`config.mk`:
```
export PLATFORM = ihp-sg13g2
export DESIGN_NAME = stopwatch_timer_core
export DESIGN_NICKNAME = d
export VERILOG_FILES = /design/src/rtl/stopwatch_timer_core.sv
export SDC_FILE = /design/constraint.sdc
export NUM_CORES = 1
export LEC_CHECK = 0
export ABC_AREA = 1
export BUFFER_PORTS_ARGS = -buffer_cell sg13g2_buf_2
export CORE_MARGIN = 20
export CORE_UTILIZATION = 60
export CTS_BUF_LIST = sg13g2_buf_16
export DETAILED_ROUTE_END_ITERATION = 10
export PLACE_DENSITY = 0.8
export SYNTH_ARGS = -nofsm -noshare
export SYNTH_HDL_FRONTEND = slang
export SYNTH_SLANG_ARGS = --single-unit
```
`constraint.sdc`:
```
create_clock -name clk -period 2.1 [get_ports clk]
set_input_delay 0.315 -clock clk [delete_from_list [all_inputs] [get_ports clk]]
set_output_delay 0.315 -clock clk [all_outputs]
set_load 0.01 [all_outputs]
```
`src/rtl/stopwatch_timer_core.sv`:
```
// stopwatch_timer_core
// Countdown timer core fed by single-cycle button edge flags. Holds an MM:SS
// value as four BCD digits, loads it with +1 s / +10 s, counts it down once
// per second while running and flags done when the countdown reaches 00:00.

module stopwatch_timer_core #(
    parameter int unsigned TICKS_PER_SEC = 10_000_000
) (
    input  logic       clk,
    input  logic       rst,
    input  logic       one_pulse,
    input  logic       ten_pulse,
    input  logic       pause_pulse,
    input  logic       clear_pulse,
    output logic [3:0] min_tens,
    output logic [3:0] min_ones,
    output logic [3:0] sec_tens,
    output logic [3:0] sec_ones,
    output logic       running,
    output logic       done
);

    localparam int unsigned PW = (TICKS_PER_SEC > 2) ? $clog2(TICKS_PER_SEC) : 1;
    localparam logic [PW-1:0] PRE_LAST = PW'(TICKS_PER_SEC - 1);

    typedef struct packed {
        logic [3:0] minTens;
        logic [3:0] minOnes;
        logic [3:0] secTens;
        logic [3:0] secOnes;
    } bcdTimeT;

    typedef enum logic [1:0] {
        IDLE   = 2'd0,
        RUN    = 2'd1,
        PAUSED = 2'd2,
        DONE   = 2'd3
    } stateT;

    localparam bcdTimeT TIME_ZERO = '{minTens: 4'd0, minOnes: 4'd0, secTens: 4'd0, secOnes: 4'd0};
    localparam bcdTimeT TIME_MAX  = '{minTens: 4'd9, minOnes: 4'd9, secTens: 4'd5, secOnes: 4'd9};

    stateT         state_q, state_d;
    bcdTimeT       time_q, time_d;
    logic [PW-1:0] pre_q, pre_d;
    logic          running_q;
    logic          done_q;

    bcdTimeT       addTime;
    bcdTimeT       decTime;
    logic          anyAdd;

    // BCD add of the one/ten flags: +1 enters at the seconds ones digit, +10 at
    // the seconds tens digit, carries ripple upward and a carry out of the
    // minutes tens digit saturates the whole value at 99:59.
    always_comb begin
        logic [4:0] soSum;
        logic [4:0] stSum;
        logic [4:0] moSum;
        logic [4:0] mtSum;
        logic       c0;
        logic       c1;
        logic       c2;
        bcdTimeT    raw;

        raw    = time_q;
        anyAdd = one_pulse | ten_pulse;

        soSum = {1'b0, time_q.secOnes} + {4'b0000, one_pulse};
        c0    = (soSum > 5'd9);
        raw.secOnes = c0 ? 4'(soSum - 5'd10) : soSum[3:0];

        stSum = {1'b0, time_q.secTens} + {4'b0000, ten_pulse} + {4'b0000, c0};
        c1    = (stSum > 5'd5);
        raw.secTens = c1 ? 4'(stSum - 5'd6) : stSum[3:0];

        moSum = {1'b0, time_q.minOnes} + {4'b0000, c1};
        c2    = (moSum > 5'd9);
        raw.minOnes = c2 ? 4'(moSum - 5'd10) : moSum[3:0];

        mtSum = {1'b0, time_q.minTens} + {4'b0000, c2};
        raw.minTens = mtSum[3:0];

        addTime = (mtSum > 5'd9) ? TIME_MAX : raw;
    end

    // One-second BCD decrement with borrows running the reverse way through
    // the digits; only used when the time is known to be non-zero.
    always_comb begin
        decTime = time_q;
        if (time_q.secOnes != 4'd0) begin
            decTime.secOnes = time_q.secOnes - 4'd1;
        end else begin
            decTime.secOnes = 4'd9;
            if (time_q.secTens != 4'd0) begin
                decTime.secTens = time_q.secTens - 4'd1;
            end else begin
                decTime.secTens = 4'd5;
                if (time_q.minOnes != 4'd0) begin
                    decTime.minOnes = time_q.minOnes - 4'd1;
                end else begin
                    decTime.minOnes = 4'd9;
                    decTime.minTens = time_q.minTens - 4'd1;
                end
            end
        end
    end

    // Next state of the control FSM, time value and prescaler; clear beats
    // pause and pause beats any add arriving in the same cycle.
    always_comb begin
        state_d = state_q;
        time_d  = time_q;
        pre_d   = pre_q;

        if (clear_pulse) begin
            state_d = IDLE;
            time_d  = TIME_ZERO;
            pre_d   = '0;
        end else begin
            case (state_q)
                IDLE: begin
                    if (pause_pulse) begin
                        if (time_q != TIME_ZERO) begin
                            state_d = RUN;
                            pre_d   = '0;
                        end
                    end else if (anyAdd) begin
                        time_d = addTime;
                    end
                end
                RUN: begin
                    if (pause_pulse) begin
                        state_d = PAUSED;
                    end else if (pre_q == PRE_LAST) begin
                        pre_d  = '0;
                        time_d = decTime;
                        if (decTime == TIME_ZERO) begin
                            state_d = DONE;
                        end
                    end else begin
                        pre_d = pre_q + PW'(1);
                    end
                end
                PAUSED: begin
                    if (pause_pulse) begin
                        state_d = RUN;
                    end else if (anyAdd) begin
                        time_d = addTime;
                    end
                end
                DONE: begin
                    time_d = TIME_ZERO;
                    pre_d  = '0;
                end
                default: begin
                    state_d = IDLE;
                    time_d  = TIME_ZERO;
                    pre_d   = '0;
                end
            endcase
        end
    end

    // State registers plus registered running/done flags derived from the next state.
    always_ff @(posedge clk) begin
        if (rst) begin
            state_q   <= IDLE;
            time_q    <= TIME_ZERO;
            pre_q     <= '0;
            running_q <= 1'b0;
            done_q    <= 1'b0;
        end else begin
            state_q   <= state_d;
            time_q    <= time_d;
            pre_q     <= pre_d;
            running_q <= (state_d == RUN);
            done_q    <= (state_d == DONE);
        end
    end

    assign min_tens = time_q.minTens;
    assign min_ones = time_q.minOnes;
    assign sec_tens = time_q.secTens;
    assign sec_ones = time_q.secOnes;
    assign running  = running_q;
    assign done     = done_q;

endmodule
```
==> run_results.csv, run 1 <==
group,metric,value,unit
outcome,status,"finished clean",
clock_tree,cts_buffers,9,
setup_path,crit_start,"pre_q[0]$_SDFFE_PP0P_",
setup_path,cp-end-kind,"flip-flop",
synthesis,synth.area.mux_share,0,
routing,post-route-drc-count,0,
synthesis,synth_cell_type_count,29,
setup_path,endpoint,"pre_q[23]$_SDFFE_PP0P_",
sta,worst_pin_slew,0.310,ns
die,start_util,0.642,
die,core_area,0.00801,mm²
synthesis,synthesis.area,0.00515,mm²
setup_path,worstReg2RegStart,"pre_q[0]$_SDFFE_PP0P_",
sta,period_minus_slack,1.92,ns
sta,max-slew-margin-rel,0.876,
sta,clock-skew-final,0.00226,ns
synthesis,yosys-top-cells-count,"nand2_1, inv_1, nor2_1",
global_route,grt_pass1_vias,2646,
die,num_tap_cells,0,
synthesis,yosysTopAreaCell,"dfrbpq_1",
worst_hold_path,hp-class,"flip-flop to flip-flop",
sta,drv_fanout,0,
die,rows,23,
global_route,gr-total-overflow,0,
cells_and_area,antenna_cells,0,
sta,finalWorstSetupSlack,0.181,ns
setup_path,rrSetupSlack,0.18,ns
routing,drt_iter0_drc,158,
synthesis,synth_comb_area_leader,"simple AND/OR/NAND/NOR gates",
placement,dp.final_hpwl,7280,µm
setup_path,cp.required,2.13,ns
synthesis,syn_inst,385,
synthesis,synth-compound-area-share,0.148,
routing,ant_nets,0,
die,die_x,133,µm
cells_and_area,fillers,358,
sta,setup_violations,0,
synthesis,synth.avg_cell_area,13.4,µm²
sta,fin_crit_sh,0.914,
clock_tree,path_clk_slew,0.02,ns
sta,slew_violations,0,
synthesis,synthFlopType,"dfrbpq_1",
placement,place_ws,0.00147,ns
sta,fmax,0.521,GHz
sta,fin_tns_setup,0,ns
clock_tree,cts_sinks,44,
cells_and_area,fin_nets,483,
routing,drt-metal2-wl,4990,µm
clock_tree,cts_tree,"done",
clock_tree,clock_latency,0.16,ns
routing,wl_metal3,4390,µm
cells_and_area,layout-drive-gt1-share,0.138,
power_and_ir_drop,power_density,374,mW/mm²
routing,drt-pass1-iter-count,4,
routing,routed_via_density,5.72,
setup_path,r2r_cells,14,
synthesis,yosysMostFrequentCell,"nand2_1",
global_route,grtUsageTotal,0.0775,
setup_path,path_class,"flip-flop to flip-flop",
global_route,grt_pass1_wl,15700,µm
clock_tree,cts-root-buf,"buf_16",
routing,wl_metal4,267,µm
power_and_ir_drop,peakVddDrop,5.82,mV
routing,vias,2739,
sta,hold_viol,0,
power_and_ir_drop,total_power,2.31,mW
synthesis,ys_seq_area_frac,0.419,
cells_and_area,fin_util,0.773,
cells_and_area,synthToLayoutAreaGrowth,20.3,%
synthesis,synth_area_leaders,"dfrbpq_1, nand2_1, a21oi_1, nor2_1, inv_1",
die,ios,24,
placement,gp_congestion,0.483,
synthesis,ys_ff_latch,44,
synthesis,synth_top_area_share,0.419,
setup_path,critPathLaunchType,"flip-flop",
power_and_ir_drop,leakage,148,nW
routing,drt-total-wl,9650,µm
synthesis,synthXorXnorAreaFrac,0.0367,
die,die-height,133,µm
routing,detail_route.wl_per_cell,20.1,µm
setup_path,critPathArrivalTime,1.95,ns
clock_tree,clockBufferDepth,2,
global_route,antenna_found_initial,0,
setup_path,r2r_end,"pre_q[23]$_SDFFE_PP0P_",
setup_path,crit_fanout,4,
global_route,grt_max_degree,9,
clock_tree,htree_levels,3,
job,drv_cap,0,
synthesis,ys.warnings.count,1,
sta,fin_hold_ws,0.309,ns
synthesis,yosys.area_share.simple,0.308,
die,die-area,0.0176,mm²
placement,portBuffers,23,
==> cell usage in the layout, fill, tap and decap left out, types with 5 or more instances in the layout <==
cell type	Yosys	layout
a21oi_1	43	43
nor3_1	22	21
nand4_1	6	6
dfrbpq_1	44	44
tiehi	1	44
buf_1	5	20
nor2_1	48	47
inv_1	54	56
nand2b_1	5	5
inv_2	3	5
nand3_1	17	17
o21ai_1	29	29
nand2_2	4	6
nor3_2	12	13
buf_2	0	24
buf_16	1	9
nand2_1	56	54
xnor2_1	13	13
==> critical path: stages, from the launching register on <==
cell	delay [ns]
dfrbpq_1	0.20
nand2_1	0.07
inv_2	0.05
nand3_1	0.13
nor3_2	0.13
nand2_2	0.09
nor2_2	0.09
nand4_1	0.13
nor2_1	0.13
nand3_1	0.22
nor4_2	0.25
inv_1	0.07
nor2_1	0.11
nor2_1	0.06
nor2_1	0.06
==> sequential cells by signal, summed over array words and instances (netlist names) <==
register / count
pre_q: 24
min_ones: 4
min_tens: 4
sec_ones: 4
sec_tens: 4
state_q: 2
done: 1
running: 1
==> worst min path at each step <==
stage          cells past startpoint                    from                      to
6_report                           2  pre_q[21]$_SDFFE_PP0P_  pre_q[21]$_SDFFE_PP0P_
5_1_grt                            2   pre_q[4]$_SDFFE_PP0P_   pre_q[4]$_SDFFE_PP0P_
4_1_cts                            2   pre_q[1]$_SDFFE_PP0P_   pre_q[1]$_SDFFE_PP0P_
3_5_place_dp                       2   pre_q[1]$_SDFFE_PP0P_   pre_q[1]$_SDFFE_PP0P_
3_3_place_gp                       2  pre_q[21]$_SDFFE_PP0P_  pre_q[21]$_SDFFE_PP0P_
2_1_floorplan                      2   pre_q[1]$_SDFFE_PP0P_   pre_q[1]$_SDFFE_PP0P_
==> area by class of cell <==
cell class              count  area, µm²  share of cell area
clock buffers               9        408              0.0659
clock inverters             4       21.8             0.00352
inverters                  58        330              0.0533
multi-input cells         274       2550               0.413
flip-flops and latches     44       2160               0.348
tie cells                  44        319              0.0516
repair buffers             46        401              0.0648
==> what timing repair did <==
| action | in CTS | in global routing |
|---|---|---|
| hold buffers | 0 | 0 |
| resized for setup | 0 | 6 |
| setup buffers | 0 | 8 |
| endpoints found under the setup margin | 0 | 21 |
==> layer usage <==
layer   vias to the layer above  share of wire  GRT usage
Metal1                     1452              -          -
Metal2                     1236           0.52      0.197
Metal3                       48           0.45      0.122
Metal4                        3          0.028          0
Metal5                        -        0.00062          0
==> per-stage QoR <==
| stage | area, µm² | std cells |
|---|---|---|
| after CTS | 6090 | 471 |
| after detailed placement | 5660 | 458 |
| after global routing | 6190 | 479 |
| final | 6190 | 479 |
| after global placement | 5660 | 458 |
| after floorplan | 5460 | 428 |
==> cells by family after synthesis <==
group / after synthesis
buffers and inverters: 66
AO/OA/AOI/OAI: 80
XOR/XNOR: 13
AND/OR/NAND/NOR: 181
flip-flops: 44
other: 1
==> power by group <==
part           internal [mW]  switching [mW]
registers               1.16          0.0176
logic                 0.0855           0.158
clock network          0.628           0.264
(Power assumes the default switching activity.)
==> run 2: changes to the inputs <==
ABC_AREA = not set   (was 1)
CORE_UTILIZATION = 62   (was 60)
==> run 2 against run 1 <==
  * Core utilization decreased by 4.7 points
  * Via count increased by 43%
  * Combinational power is 20% lower
  * Sequential share of layout area decreased by 5.3 points
  * Global-route usage rose by 1.7 points
  * Critical path type unchanged
  * Clock skew increased by 0.0021 ns
  * Synthesized area rose by 27%
  * Final cell count is 19% higher
  * Critical endpoint is now pre_q[18]$_SDFFE_PP0P_
  * Fmax grew 6.6%
  * Non-clock buffer count up 10
==> run_results.csv, run 2 <==
group,metric,value,unit
global_route,grtUsageTotal,0.0944,
clock_tree,ctsResizeCount,0,
clock_tree,clock_latency,0.16,ns
global_route,grt_pass1_vias,3554,
routing,routed_via_density,6.88,
clock_tree,post-cts-setup-buffers,0,
clock_tree,cts_buffers,9,
cells_and_area,final_common_cell,"o21ai_1",
sta,drv_fanout,0,
setup_path,crit_fanout,8,
clock_tree,cts-root-buf,"buf_16",
routing,detail_route.wl_per_cell,24.0,µm
die,die_x,143,µm
die,ios,24,
outcome,status,"finished clean",
sta,slew_violations,0,
cells_and_area,largest_reg_flops,24,
sta,worst_pin_slew,0.350,ns
power_and_ir_drop,power_density,307,mW/mm²
die,die-area,0.0203,mm²
clock_tree,cts_tree,"done",
clock_tree,htree_levels,3,
synthesis,yosysMostFrequentCell,"o21ai_1",
setup_path,critPathArrivalTime,1.84,ns
sta,setup_violations,0,
power_and_ir_drop,pwr-share-comb,0.087,
routing,vias,3907,
sta,period_minus_slack,1.80,ns
synthesis,synthesis.area,0.00651,mm²
die,core_area,0.0100,mm²
synthesis,yosysTopAreaCell,"dfrbpq_1",
power_and_ir_drop,p_clk_frac,0.399,
routing,ant_nets,0,
synthesis,syn_inst,499,
placement,portBuffers,23,
cells_and_area,largest-register,"pre_q",
setup_path,cp.required,2.14,ns
job,drv_cap,0,
worst_hold_path,hp-class,"flip-flop to flip-flop",
global_route,grt_pass1_wl,21900,µm
global_route,gr-total-overflow,0,
synthesis,synth.avg_cell_area,13.1,µm²
setup_path,cp-end-kind,"flip-flop",
cells_and_area,antenna_cells,0,
synthesis,ys_ff_latch,44,
sta,fmax,0.556,GHz
synthesis,ys_seq_area_frac,0.331,
global_route,grt_max_degree,9,
cells_and_area,layout-drive-gt1-share,0.0669,
sta,clock-skew-final,0.00431,ns
power_and_ir_drop,leakage,208,nW
cells_and_area,fin_area,0.00730,mm²
power_and_ir_drop,intPower,1.84,mW
clock_tree,clockBufferDepth,2,
routing,drt-pass1-iter-count,4,
die,rows,26,
power_and_ir_drop,peakVddDrop,3.28,mV
setup_path,critPathLaunchType,"flip-flop",
sta,hold_viol,0,
cells_and_area,final_cell_mix,"o21ai_1, nand2_1, a21oi_1",
global_route,antenna_found_initial,0,
die,start_util,0.648,
die,die-height,143,µm
clock_tree,ctsHoldBuffers,0,
synthesis,ys.warnings.count,1,
synthesis,yosys-top-cells-count,"o21ai_1, nand2_1, a21oi_1",
synthesis,synthFlopType,"dfrbpq_1",
placement,gp_congestion,0.480,
routing,drt-total-wl,13600,µm
placement,dp.final_hpwl,10600,µm
placement,place_ws,0.291,ns
synthesis,synth_cell_type_count,34,
power_and_ir_drop,pwr-share-seq,0.514,
routing,drt_iter0_drc,328,
sta,max-slew-margin-rel,0.860,
sta,fin_hold_ws,0.317,ns
routing,post-route-drc-count,0,
die,num_tap_cells,0,
cells_and_area,synthToLayoutAreaGrowth,12.0,%
synthesis,synth_top_area_share,0.331,
sta,fin_tns_setup,0,ns
cells_and_area,fillers,503,
sta,rsz0062_at_grt,"no",
sta,finalWorstSetupSlack,0.301,ns
synthesis,synth_area_leaders,"dfrbpq_1, o21ai_1, a21oi_1, nand2_1, nor2_1",
clock_tree,cts_sinks,44,
cells_and_area,fin_cells,568,
cells_and_area,fin_nets,572,
sta,fin_crit_sh,0.857,
setup_path,path_class,"flip-flop to flip-flop",
placement,place_area,0.00687,mm²
clock_tree,path_clk_slew,0.02,ns
power_and_ir_drop,p_sw,0.403,mW
placement,dpl.cell_count,555,
power_and_ir_drop,swShare,0.180,
[run 2: worst max-delay path, stage by stage (launching register included)]
cell and delay, ns:
dfrbpq_1 0.19, nor4_2 0.26, nand4_1 0.31, o21ai_1 0.32, o21ai_1 0.18, buf_1 0.18, nor2_1 0.11, mux2_1 0.12
[run 2: final cells by class]
class                           instances  area, µm²  area share
Inverter                               22        120      0.0164
Sequential cell                        44       2160       0.295
Clock buffer                            9        408      0.0560
Timing Repair Buffer                   56        450      0.0617
Clock inverter                          4       21.8     0.00298
Tie cell                               44        319      0.0438
Multi-Input combinational cell        389       3820       0.524
[run 2: final timing paths]
| check | start | end | slack, ns | cells past startpoint |
|---|---|---|---|---|
| max reg2reg | min_ones[3]$_SDFFE_PP0P_ | pre_q[18]$_SDFFE_PP0P_ | 0.30 | 7 |
| min | pre_q[20]$_SDFFE_PP0P_ | pre_q[20]$_SDFFE_PP0P_ | 0.32 | 2 |
| min reg2reg | pre_q[20]$_SDFFE_PP0P_ | pre_q[20]$_SDFFE_PP0P_ | 0.32 | 2 |
| max | min_ones[3]$_SDFFE_PP0P_ | pre_q[18]$_SDFFE_PP0P_ | 0.30 | 7 |
[run 2: routing by layer]
metal | wire length (µm) | track usage | vias to the layer above
Metal1 | - | - | 1897
Metal2 | 7160 | 0.262 | 1766
Metal3 | 5190 | 0.128 | 242
Metal4 | 1250 | 0.00490 | 2
Metal5 | 10 | 0 | -
[run 2: through the flow]
step | power (mW) | utilization
finish | 2.24 | 0.726
global route | 2.31 | 0.726
CTS | 2.25 | 0.726
detailed placement | 1.35 | 0.683
global placement | 1.35 | 0.683
floorplan | 1.31 | -
[run 2: logic make-up after synthesis]
group                  share of synthesized area
buffers and inverters                     0.0813
AO/OA/AOI/OAI                              0.206
XOR/XNOR                                  0.0134
multiplexers                              0.0306
AND/OR/NAND/NOR                            0.337
other                                    0.00111
flip-flops                                 0.331
[run 2: power groups by stage]
stage	registers (mW)	clock network (mW)	logic, mW
after global placement	1.16	0	0.185
after global routing	1.15	0.940	0.213
after detailed placement	1.16	0	0.188
after floorplan	1.16	0	0.151
final	1.15	0.894	0.195
after CTS	1.15	0.905	0.190
==> run 3: changes to the inputs <==
ABC_AREA = 1   (was not set)
CORE_UTILIZATION = 60   (was 62)
SETUP_SLACK_MARGIN = 0.4   (was not set)
==> run 3 against run 2 <==
  * Setup slack worse by 0.16 ns
  * Sequential power hardly changed
  * Clock-buffer cell count is the same
  * Critical path type unchanged
  * Final cell count grew 3.3%
  * Cell area up 2.4%
  * Register-to-register slack lost 0.16 ns
  * Global-route usage decreased by 0.70 points
  * Total power grew 12%
==> run_results.csv, run 3 (synthesis gave the netlist of run 1 again) <==
group,metric,value,unit
routing,routed_via_density,6.67,
clock_tree,htree_levels,3,
die,die_x,133,µm
power_and_ir_drop,power_density,336,mW/mm²
clock_tree,cts_buffers,9,
global_route,grt_max_degree,9,
setup_path,cp-end-kind,"flip-flop",
placement,place_area,0.00566,mm²
cells_and_area,final_cell_mix,"buf_1, inv_1, tiehi",
placement,gp_congestion,0.483,
sta,clock-skew-final,0.00349,ns
placement,dp.final_hpwl,7280,µm
cells_and_area,largest-register,"pre_q",
setup_path,crit_fanout,2,
clock_tree,ctsHoldBuffers,0,
setup_path,critPathArrivalTime,2.00,ns
sta,period_minus_slack,1.96,ns
clock_tree,path_clk_slew,0.02,ns
clock_tree,clockBufferDepth,2,
sta,hold_viol,0,
cells_and_area,fin_cells,587,
setup_path,path_class,"flip-flop to flip-flop",
routing,wl_metal3,6670,µm
global_route,grt_pass1_vias,2903,
placement,dpl.cell_count,458,
routing,drt_iter0_drc,487,
die,start_util,0.642,
clock_tree,cts_tree,"done",
sta,setup_violations,0,
cells_and_area,largest_reg_flops,24,
routing,post-route-drc-count,0,
job,drv_cap,0,
global_route,antenna_found_initial,0,
die,core_area,0.00801,mm²
cells_and_area,fin_util,0.933,
routing,detail_route.wl_per_cell,30.0,µm
die,die-area,0.0176,mm²
sta,fin_crit_sh,0.935,
routing,drt-total-wl,17600,µm
die,ios,24,
clock_tree,cts-root-buf,"buf_16",
global_route,gr-total-overflow,0,
die,die-height,133,µm
worst_hold_path,hp-class,"flip-flop to flip-flop",
die,num_tap_cells,0,
sta,max-slew-margin-rel,0.865,
routing,drt-metal2-wl,7620,µm
sta,rsz0062_at_grt,"yes",
clock_tree,clock_latency,0.16,ns
sta,fin_tns_setup,0,ns
routing,ant_nets,0,
power_and_ir_drop,peakVddDrop,4.44,mV
cells_and_area,antenna_cells,0,
setup_path,cp.required,2.14,ns
global_route,grt_pass1_wl,17600,µm
global_route,grtUsageTotal,0.0873,
cells_and_area,fin_area,0.00747,mm²
power_and_ir_drop,leakage,113,nW
cells_and_area,synthToLayoutAreaGrowth,45.2,%
outcome,status,"finished clean",
clock_tree,cts_sinks,44,
placement,portBuffers,23,
die,rows,23,
routing,vias,3914,
sta,slew_violations,0,
cells_and_area,layout-drive-gt1-share,0.291,
setup_path,critPathLaunchType,"flip-flop",
routing,drt-pass1-iter-count,5,
routing,wl_metal4,3190,µm
cells_and_area,fin_nets,591,
sta,worst_pin_slew,0.339,ns
cells_and_area,final_common_cell,"buf_1",
sta,drv_fanout,0,
sta,fmax,0.509,GHz
==> run 3: changes by cell type in the layout (fill, tap and decap cells not counted), sizes merged, moves of 10 or more <==
cell	delta
buf	+98
o21ai	-28
nand2	+10
a21o	-10
or3	-18
and2	-14
nor3	+19
or2	-14
inv	+36
mux2	-11
==> run 3: power by group <==
| part | internal, mW | total (mW) | switching (mW) |
|---|---|---|---|
| Sequential | 1.16 | 1.18 | 0.0193 |
| Combinational | 0.147 | 0.396 | 0.249 |
| Clock | 0.629 | 0.933 | 0.304 |
| Total | 1.94 | 2.51 | 0.572 |
==> run 3: per-layer routing <==
layer   track usage  part of all wire  vias up
Metal4            0              0.18       21
Metal1            -                 -     1660
Metal3        0.131              0.38      456
Metal5            0            0.0082        -
Metal2        0.230              0.43     1777
==> run 3: worst paths after layout <==
check | startpoint | endpoint | slack, ns | cells after the start
worst max-delay path | pre_q[1]$_SDFFE_PP0P_ | state_q[1]$_SDFF_PP0_ | 0.14 | 13
worst min-delay path | pre_q[22]$_SDFFE_PP0P_ | pre_q[22]$_SDFFE_PP0P_ | 0.32 | 2
worst max register to register | pre_q[1]$_SDFFE_PP0P_ | state_q[1]$_SDFF_PP0_ | 0.14 | 13
worst min register to register | pre_q[22]$_SDFFE_PP0P_ | pre_q[22]$_SDFFE_PP0P_ | 0.32 | 2
==> run 3: area by class of cell <==
cell class              instances  area (µm²)
multi-input cells             274        2900
flip-flops and latches         44        2160
repair buffers                154        1300
fillers                       160         539
clock buffers                   9         408
inverters                      58         352
tie cells                      44         319
clock inverters                 4        21.8
==> run 3: through the flow <==
stage               worst slack [ns]  hold slack [ns]  power [mW]
finish                         0.137            0.321        2.51
global route                  0.0575            0.328        2.56
CTS                            0.407            0.308        2.34
detailed placement           0.00147            0.300        1.41
global placement               0.174            0.287        1.41
floorplan                      0.415            0.276        1.35
==> run 3: critical path: stages (launching register included) <==
cell and delay (ns):
dfrbpq_2 0.19, nand2_2 0.05, inv_2 0.04, nand3_1 0.14, nor3_2 0.15, buf_1 0.11, nand4_1 0.24, nor4_1 0.22
nand2_1 0.15, nor3_2 0.11, o21ai_1 0.11, o21ai_1 0.11, nand2_1 0.13, inv_1 0.08
==> run 3: what timing repair did <==
item | in CTS | in global routing
endpoints found under the setup margin | 40 | 44
gates resized for setup | 25 | 93
setup buffers | 51 | 65
pin swaps | 14 | 40
gates cloned | 0 | 0
